==> config.mk <==
export PLATFORM = ihp-sg13g2
export DESIGN_NAME = amiq_muxn_arb
export DESIGN_NICKNAME = d
export VERILOG_FILES = /design/src/rtl/amiq_muxn_arb.sv
export SDC_FILE = /design/constraint.sdc
export NUM_CORES = 1
export LEC_CHECK = 0
export BUFFER_PORTS_ARGS = -buffer_cell sg13g2_buf_4
export CORE_ASPECT_RATIO = 1.4
export CORE_MARGIN = 20
export CORE_UTILIZATION = 45
export CTS_CLUSTER_DIAMETER = 50
export DETAILED_ROUTE_END_ITERATION = 10
export PLACE_DENSITY = 0.78
export SLEW_MARGIN = 20
export SYNTH_ARGS = -nofsm -noshare
export SYNTH_HDL_FRONTEND = slang
export SYNTH_SLANG_ARGS = --single-unit
==> constraint.sdc <==
create_clock -name clk -period 2.1 [get_ports clk]
set_clock_uncertainty 0.15 [all_clocks]
set_input_delay 0.42 -clock clk [delete_from_list [all_inputs] [get_ports clk]]
set_output_delay 0.42 -clock clk [all_outputs]
set_load 0.01 [all_outputs]
==> src/rtl/amiq_muxn_arb.sv <==
// -----------------------------------------------------------------------------
// amiq_muxn_arb
//   N-channel valid/ready multiplexer with a single-entry registered output.
//   MODE 0 forwards the channel named by sel; MODE 1 grants round-robin among
//   the channels presenting valid data, starting after the last winner.
//   Input accepts back-to-back with output drains, so full throughput is
//   sustained while out_ready stays high.
//
// Ports
//   clk        rising-edge clock
//   rst        asynchronous active-high reset
//   sel        channel select (MODE 0 only)
//   in_data    packed channel data, channel k at [k*WIDTH +: WIDTH]
//   in_valid   per-channel valid
//   in_ready   per-channel accept (combinational)
//   out_data   registered data of the accepted channel
//   out_valid  registered output valid
//   out_ready  downstream accept
//   out_src    registered index of the channel that supplied out_data
//   xfer_cnt   wrapping count of completed output transfers
// -----------------------------------------------------------------------------
module amiq_muxn_arb #(
  parameter int WIDTH = 8,
  parameter int N     = 4,
  parameter int MODE  = 0,
  localparam int SW   = (N > 2) ? $clog2(N) : 1
) (
  input  logic                 clk,
  input  logic                 rst,
  input  logic [SW-1:0]        sel,
  input  logic [N*WIDTH-1:0]   in_data,
  input  logic [N-1:0]         in_valid,
  output logic [N-1:0]         in_ready,
  output logic [WIDTH-1:0]     out_data,
  output logic                 out_valid,
  input  logic                 out_ready,
  output logic [SW-1:0]        out_src,
  output logic [15:0]          xfer_cnt
);

  logic [WIDTH-1:0] out_data_q,  out_data_d;
  logic [SW-1:0]    out_src_q,   out_src_d;
  logic             out_valid_q, out_valid_d;
  logic [15:0]      xfer_cnt_q,  xfer_cnt_d;
  logic [SW-1:0]    ptr_q,       ptr_d;

  logic             load_en;
  logic [SW-1:0]    grant;
  logic             grant_vld;
  logic [SW-1:0]    scan_idx;
  logic [WIDTH-1:0] grant_data;
  logic             in_xfer;

  // The output slot can take new data when empty or when it drains this cycle.
  assign load_en = !out_valid_q || out_ready;

  // Channel selection. In round-robin mode the scan runs from the far end
  // back towards ptr so the last write wins, i.e. the first valid channel at
  // or after ptr (mod N) is granted.
  always_comb begin
    // NOTE: every combinational output gets a default first so no path
    // leaves it unassigned, which would otherwise infer a latch.
    grant     = '0;
    grant_vld = 1'b0;
    scan_idx  = '0;
    if (MODE == 0) begin
      if (int'(sel) < N) begin
        grant     = sel;
        grant_vld = 1'b1;
      end
    end else begin
      for (int i = N - 1; i >= 0; i--) begin
        scan_idx = SW'((int'(ptr_q) + i) % N);
        if (in_valid[scan_idx]) begin
          grant     = scan_idx;
          grant_vld = 1'b1;
        end
      end
    end
  end

  // One-hot accept and data mux keyed by the grant index.
  always_comb begin
    in_ready   = '0;
    grant_data = '0;
    for (int k = 0; k < N; k++) begin
      if (grant_vld && (grant == SW'(k))) begin
        in_ready[k] = load_en && !rst;
        grant_data  = in_data[k*WIDTH +: WIDTH];
      end
    end
  end

  assign in_xfer = |(in_valid & in_ready);

  // Next state: a drain empties the slot unless a load refills it in the
  // same cycle, giving back-to-back transfers without a bubble.
  always_comb begin
    out_data_d  = out_data_q;
    out_src_d   = out_src_q;
    out_valid_d = out_valid_q;
    xfer_cnt_d  = xfer_cnt_q;
    ptr_d       = ptr_q;
    if (out_valid_q && out_ready) begin
      xfer_cnt_d  = xfer_cnt_q + 16'd1;
      out_valid_d = 1'b0;
    end
    if (in_xfer) begin
      out_data_d  = grant_data;
      out_src_d   = grant;
      out_valid_d = 1'b1;
      if (MODE == 1) begin
        ptr_d = SW'((int'(grant) + 1) % N);
      end
    end
  end

  // NOTE: state registers use non-blocking assignments so every register
  // samples the pre-edge value of the others, independent of statement order.
  always_ff @(posedge clk or posedge rst) begin
    if (rst) begin
      out_data_q  <= '0;
      out_src_q   <= '0;
      out_valid_q <= 1'b0;
      xfer_cnt_q  <= '0;
      ptr_q       <= '0;
    end else begin
      out_data_q  <= out_data_d;
      out_src_q   <= out_src_d;
      out_valid_q <= out_valid_d;
      xfer_cnt_q  <= xfer_cnt_d;
      ptr_q       <= ptr_d;
    end
  end

  assign out_data  = out_data_q;
  assign out_src   = out_src_q;
  assign out_valid = out_valid_q;
  assign xfer_cnt  = xfer_cnt_q;

endmodule

==> ihp-sg13g2_excerpts/config.mk <==
# Some lines of ihp-sg13g2/config.mk
# The design's config.mk overrides what is set with ?=.
export DONT_USE_CELLS += \
sg13g2_lgcp_1 \
sg13g2_sighold \
sg13g2_slgcp_1 \
sg13g2_dfrbp_2
export CORE_MARGIN ?= 17.5
export PLACE_DENSITY ?= 0.65
export MIN_ROUTING_LAYER    ?= Metal2
export MAX_ROUTING_LAYER    ?= Metal5
==> ihp-sg13g2_excerpts/tech.lef <==
# Some lines of ihp-sg13g2/lef/sg13g2_tech.lef
LAYER Metal2
  TYPE ROUTING ;
  DIRECTION VERTICAL ;
  PITCH 0.48 ;
  WIDTH 0.20 ;
END Metal2
LAYER Metal3
  TYPE ROUTING ;
  DIRECTION HORIZONTAL ;
  PITCH 0.42 ;
  WIDTH 0.20 ;
END Metal3
LAYER Metal4
  TYPE ROUTING ;
  DIRECTION VERTICAL ;
  PITCH 0.48 ;
  WIDTH 0.20 ;
END Metal4
LAYER Metal5
  TYPE ROUTING ;
  DIRECTION HORIZONTAL ;
  PITCH 0.42 ;
  WIDTH 0.20 ;
END Metal5
# Some lines of ihp-sg13g2/lef/sg13g2_stdcell.lef
SITE CoreSite
  CLASS CORE ;
  SIZE 0.48 BY 3.78 ;
END CoreSite
==> ihp-sg13g2_excerpts/setRC.tcl <==
# Some lines of ihp-sg13g2/setRC.tcl
# kohm/um and pF/um, for estimates until the routed wires are extracted.
set_layer_rc -layer Metal2 -resistance 2.53519E-03 -capacitance 1.69121E-04
set_layer_rc -layer Metal3 -resistance 1.54329E-03 -capacitance 1.82832E-04
set_layer_rc -layer Metal4 -resistance 6.31424E-04 -capacitance 1.66454E-04
set_layer_rc -layer Metal5 -resistance 6.84051E-04 -capacitance 8.57431E-05
set_wire_rc -signal -resistance 2.07259E-03 -capacitance 1.73072E-04
set_wire_rc -clock -resistance 2.48603E-03 -capacitance 1.44812E-04
==> ihp-sg13g2_excerpts/cells.lib <==
/* An excerpt, not the whole library; the values are those that the flow read. It holds, for a
   selection of cell families, the type with the most instances after synthesis. Some cells of the
   worst setup path after synthesis are included. Delay tables are given for some arcs of that path,
   cut to the rows and columns near its slews and loads. Everything else is left out. */
/* ihp-sg13g2/lib/sg13g2_stdcell_typ_1p20V_25C.lib */
library (sg13g2_stdcell_typ_1p20V_25C) {
  delay_model : table_lookup;
  capacitive_load_unit (1,pf);
  leakage_power_unit : "1pW";
  time_unit : "1ns";
  voltage_unit : "1V";
  nom_temperature : 25;
  nom_voltage : 1.2;
  operating_conditions (sg13g2_stdcell_typ_1p20V_25C) {
    process : 1;
    temperature : 25;
    voltage : 1.2;
  }
  lu_table_template (TIMING_DELAY_7x7ds1) {
    variable_1 : input_net_transition;
    variable_2 : total_output_net_capacitance;
  }
  cell (sg13g2_and2_1) {
    area : 9.072;
    pin (X) {
      direction : "output";
      function : "(A*B)";
      timing () {
        related_pin : "A";
        timing_sense : positive_unate;
        timing_type : combinational;
        cell_rise (TIMING_DELAY_7x7ds1) {
          index_1 ("0.3294, 0.6408");
          index_2 ("0.001, 0.0234, 0.039");
          values ( \
            "0.149466, 0.222967, 0.266575", \
            "0.189275, 0.270038, 0.31354" \
          );
        }
      }
    }
    pin (A) {
      direction : "input";
      capacitance : 0.00254256;
    }
    pin (B) {
      direction : "input";
      capacitance : 0.00253612;
    }
  }
  cell (sg13g2_dfrbpq_1) {
    area : 48.9888;
    cell_leakage_power : 510.516;
    pin (Q) {
      direction : "output";
      function : "IQ";
    }
    pin (CLK) {
      direction : "input";
      capacitance : 0.00276968;
    }
    pin (D) {
      direction : "input";
      capacitance : 0.00141962;
    }
    pin (RESET_B) {
      direction : "input";
      capacitance : 0.00508666;
    }
    ff (IQ,IQN) {
      clear : "RESET_B'";
      clocked_on : "CLK";
      next_state : "D";
    }
  }
  cell (sg13g2_inv_1) {
    area : 5.4432;
    pin (Y) {
      direction : "output";
      function : "!(A)";
      timing () {
        related_pin : "A";
        timing_sense : negative_unate;
        timing_type : combinational;
        cell_rise (TIMING_DELAY_7x7ds1) {
          index_1 ("0.0186, 0.0966");
          index_2 ("0.108, 0.18");
          values ( \
            "0.318905, 0.518173", \
            "0.363448, 0.563548" \
          );
        }
      }
    }
    pin (A) {
      direction : "input";
      capacitance : 0.00286745;
    }
  }
  cell (sg13g2_mux4_1) {
    area : 38.1024;
    cell_leakage_power : 464.975;
    pin (X) {
      direction : "output";
      function : "(A0*(!S0*!S1))+(A1*(S0*!S1))+(A2*(!S0*S1))+(A3*(S0*S1))";
    }
    pin (A0) {
      direction : "input";
      capacitance : 0.0027824;
    }
    pin (A1) {
      direction : "input";
      capacitance : 0.00275974;
    }
    pin (A2) {
      direction : "input";
      capacitance : 0.00278105;
    }
    pin (A3) {
      direction : "input";
      capacitance : 0.00284281;
    }
    pin (S0) {
      direction : "input";
      capacitance : 0.00824878;
    }
    pin (S1) {
      direction : "input";
      capacitance : 0.00501805;
    }
  }
  cell (sg13g2_nand2_1) {
    area : 7.2576;
    cell_leakage_power : 81.2456;
    pin (Y) {
      direction : "output";
      function : "!(A*B)";
    }
    pin (A) {
      direction : "input";
      capacitance : 0.00288593;
    }
    pin (B) {
      direction : "input";
      capacitance : 0.00297812;
    }
  }
  cell (sg13g2_nor2b_1) {
    area : 9.072;
    cell_leakage_power : 130.258;
    pin (Y) {
      direction : "output";
      function : "!(A+!B_N)";
      timing () {
        related_pin : "B_N";
        timing_sense : positive_unate;
        timing_type : combinational;
        cell_rise (TIMING_DELAY_7x7ds1) {
          index_1 ("0.0186, 0.0966, 0.174");
          index_2 ("0.001, 0.0234");
          values ( \
            "0.0718906, 0.203199", \
            "0.105429, 0.236985", \
            "0.126989, 0.258726" \
          );
        }
      }
    }
    pin (A) {
      direction : "input";
      capacitance : 0.00292348;
    }
    pin (B_N) {
      direction : "input";
      capacitance : 0.00226593;
    }
  }
  cell (sg13g2_xnor2_1) {
    area : 14.5152;
    cell_leakage_power : 194.767;
    pin (Y) {
      direction : "output";
      function : "!(A^B)";
    }
    pin (A) {
      direction : "input";
      capacitance : 0.00562179;
    }
    pin (B) {
      direction : "input";
      capacitance : 0.00508831;
    }
  }
}
After elaboration in Yosys (flattened, before gate mapping)
Cells that the tools add are included.

Bits in registers: 27. Logic and storage cells: 27. Bits of input ports: 41. Output and inout bits: 31.

Bitwise logic cells: 1. $add $sub $neg: 1. Reductions and logical operators: 8. Multiplexer cells: 10. Equality and inequality tests: 3.

Operators by type and width (count): $mux W8 (4); $add A16 B1 Y16 const B (1); $mux W1 (6); $and A4 B4 Y4 (1); $eq A2 B2 Y1 const B (2); $reduce_or A4 Y1 (1); $eq A2 B1 Y1 const B (1); $logic_and A1 B1 Y1 (2); $logic_not A1 Y1 (2); $logic_not A2 Y1 (1); $reduce_bool A2 Y1 (1); $logic_or A1 B1 Y1 (1).

Depth between registers and ports, before layout
Depth in word-level cells: 7. Mapped depth: 6. Depth with buffers taken out: 4.

Worst setup path before layout
Ideal clock, no wire load.

Kind: input-to-output. From: in rst. To: out in_ready[0]. Arrival: 1297 ps. Setup slack: 233 ps. Buffers on the path: 0. Stages: 4. Required time: 1530 ps. Cell sequence: inv_1 > and2_1 > nor2b_1 > nor2b_1.

Longest elaborated chain between the ends: 3.

RTL lines: start, declared (line 29) `input logic rst,`; $logic_not A1 Y1 (no source line); $logic_and A1 B1 Y1 (line 88) `in_ready[k] = load_en && !rst;`; $mux W1 (line 87) `if (grant_vld && (grant == SW'(k))) begin`; end, declared (line 33) `output logic [N-1:0] in_ready,`.

No other way between the ends.

Final worst setup path
From: in out_ready. To: out in_ready[0].

Longest elaborated chain between the ends: 3.

RTL lines: start, declared (line 36) `input logic out_ready,`; $logic_or A1 B1 Y1 (line 55) `assign load_en = !out_valid_q || out_ready;`; $logic_and A1 B1 Y1 (line 88); $mux W1 (line 87).

No other way between the ends.

The excerpt's cells in the synthesized netlist
Instances and area: dfrbpq_1 (count 27, area of all instances 1322.7 sq um); xnor2_1 (count 15, area of all instances 217.7 sq um); mux4_1 (count 9, area of all instances 342.9 sq um); nand2_1 (count 8, area of all instances 58.1 sq um); nor2b_1 (count 3, area of all instances 27.2 sq um); and2_1 (count 2, area of all instances 18.1 sq um); inv_1 (count 2, area of all instances 10.9 sq um); other types (13) (count 35, area of all instances 442.7 sq um); total (count 101, area of all instances 2440.4 sq um).

Worst setup path after synthesis, arc by arc
Ideal clock, no wire load.

Kind: input-to-output. Arrival at the input port: 0.4200 ns.

Arcs: inv_1 (arc A->Y, edge in and out fall->rise, slew at the input 0.0000 ns, load capacitance 0.1431 pF, cell delay 0.4052 ns, arrival at the output 0.8252 ns); and2_1 (arc A->X, edge in and out rise->rise, slew at the input 0.5812 ns, load capacitance 0.0080 pF, cell delay 0.2064 ns, arrival at the output 1.0316 ns); nor2b_1 (arc B_N->Y, edge in and out rise->rise, slew at the input 0.0616 ns, load capacitance 0.0049 pF, cell delay 0.1132 ns, arrival at the output 1.1448 ns); nor2b_1 (arc B_N->Y, edge in and out rise->rise, slew at the input 0.0827 ns, load capacitance 0.0100 pF, cell delay 0.1523 ns, arrival at the output 1.2971 ns).

Arrival: 1.2971 ns. Required time: 1.5300 ns. Setup slack: 0.2329 ns.

==> metrics.txt <==
drt wl/cell 29.21 um; Critical Path AT 1.07 ns; first-pass GRT wire length 8.344 mm; die height 127.1 um; Area Growth Syn to Fin 46.62%; First DRT Iteration DRCs 46; CTS tree done; CP bufs+invs 2; # hold bufs at CTS 0; Routed WL 5.374 mm; Netlist cell types 20; P_leak 127.5 nW; fmax 609.9 MHz; share of cells above drive strength 1 0.4185; Yosys warning count 1; clock-pin slew on the worst setup and hold paths 0.05 ns; 1st-pass router iterations 4; # setup viols final 0; Final HPWL DP 4.656 mm; fin crit period 1.640 ns; All-Layer GR Usage 0.06172; fin nets 226; critical path required time 1.53 ns; Pwr Density 379.0 nW/um^2; Slew headroom 0.9039; # diodes 0; most frequent cells in the layout buf_4, dfrbpq_1, xnor2_1; GPL Wtd Cong 0.6290; Num CTS Buffers 5; critical path's largest stage delay 0.13 ns; Die W 102.2 um; Post-Syn Instances 101; kind of critical path input pin to primary output; Clk Latency, worst-skew pair 0.19 ns; worst hold-check path type flop to flop; H-Tree Depth 2; FILL cells 242; initial core utilization 0.4739; critical path peak fanout 5; busiest grt layer Metal2; Crit-path slowest cell nor2b_1; clock buffer depth 2; Final ANT Viol Nets 0; Metal3 Use GR 0.1037; Resize count post-CTS 0; Max Cap Viol 0; worst vdd ir 0.002800 V; post-synthesis sequential area ratio 0.5420; Synth Register Bits 27; GR Overflow Total 0; Worst setup SP type input pin; die area 13000 um^2; Setup crit end kind primary output; Well Taps 0; most common cell after layout, fill and taps aside buf_4; synthesized area 2440 um^2; vias per cell 5.484; unrepaired setup endpoints after global routing false; antenna violations before repair 0; largest net degree at the start of global routing 9; DRC 0; Slew Limit Fails 0; number of global-route vias before repair 1162; I/O Buffers 71; post-route setup TNS 0 ns; net count after synthesis 142; Top delay family on crit path simple AND/OR/NAND/NOR gates; Hold Violations, Final 0; Tcrit/Tclk final 0.7807; CTS sink cnt 27; Worst-Margin Slew 0.2411 ns; # Post-CTS Setup Buffers 0; via count 1009; Site Rows 22; Core ar. 5149 um^2; WHS 0.1374 ns; Avg Cell Area, Syn 24.16 um^2; Metal2 usage 0.1485; max-fanout violation count 0; CTS root buf buf_4; status finished clean; IO Pins 72; grt Metal4 use 0.001157; CP cell instances buf_4 > nand2b_1 > and2_1 > nor2b_1 > nor2b_1 > buf_4
==> layout make-up <==
cell class | count | area [um^2] | share of cell area
flip-flops and latches | 27 | 1323 | 0.3697
multi-input cells | 68 | 1063 | 0.2972
clock inverters | 1 | 5.443 | 0.001521
clock buffers | 5 | 72.58 | 0.02028
repair buffers | 81 | 1103 | 0.3083
inverters | 2 | 10.89 | 0.003043
==> final timing paths <==
check / startpoint / end / slack, ns / cells past startpoint
worst max-delay path: out_ready / in_ready[0] / 0.46 / 6
max in group asynchronous: rst / xfer_cnt[9] / 0.83 / 5
min in group asynchronous: rst / xfer_cnt[0] / 0.48 / 3
worst min-delay path: xfer_cnt[15] / xfer_cnt[15] / 0.14 / 1
worst min register to register: xfer_cnt[15] / xfer_cnt[15] / 0.14 / 1
worst max register to register: out_valid / xfer_cnt[12] / 0.73 / 5
==> Yosys cell counts <==
cell | instances | area [um^2]
nor3_2 | 1 | 16.33
mux4_1 | 9 | 342.9
a21oi_1 | 1 | 9.072
buf_1 | 2 | 14.52
inv_1 | 2 | 10.89
nor2_1 | 2 | 14.52
and4_1 | 2 | 29.03
buf_4 | 2 | 29.03
and2_1 | 2 | 18.14
o21ai_1 | 1 | 9.072
nand2b_1 | 1 | 9.072
nand3_1 | 6 | 54.43
nand2_1 | 8 | 58.06
xnor2_1 | 15 | 217.7
nand4_1 | 5 | 54.43
and3_1 | 2 | 25.40
nor2b_1 | 3 | 27.22
mux2_1 | 9 | 163.3
dfrbpq_1 | 27 | 1323
xor2_1 | 1 | 14.52
==> state kept, by name, summed over array words and instances, names as in the netlist <==
signal     cells
out_src        2
out_valid      1
out_data       8
xfer_cnt      16
==> logic make-up after synthesis <==
family | synth area share
compound gates | 0.007435
xor+xnor | 0.09517
buf+inv | 0.02230
simple gates | 0.1257
mux | 0.2074
flops | 0.5420
==> power by group <==
group          internal [mW]  switching, mW  total (mW)
registers              0.819         0.0572       0.876
logic                  0.195         0.0940       0.289
clock network         0.0894          0.101       0.191
==> worst register-to-register path, stage delays in order (launching register included) <==
cell and delay, ns:
dfrbpq_1 0.24, nand4_1 0.26, nor3_2 0.15, buf_1 0.19
nand4_1 0.16, xnor2_1 0.11
==> per-layer routing <==
metal,vias up,routed length (um)
Metal5,-,0
Metal1,562,-
Metal2,442,2586
Metal3,5,2761
Metal4,0,26
==> stage by stage <==
step	std cells	utilization	cell area, um^2	total power [mW]	setup WS [ns]
floorplan	101	-	2440	0.9882	0.2329
global placement	178	0.6797	3500	1.172	0.4874
detailed placement	178	0.6797	3500	1.183	0.4667
CTS	184	0.6949	3578	1.370	0.4642
global route	184	0.6949	3578	1.407	0.3869
finish	184	0.6949	3578	1.356	0.4605
(Power assumes the default switching activity.)
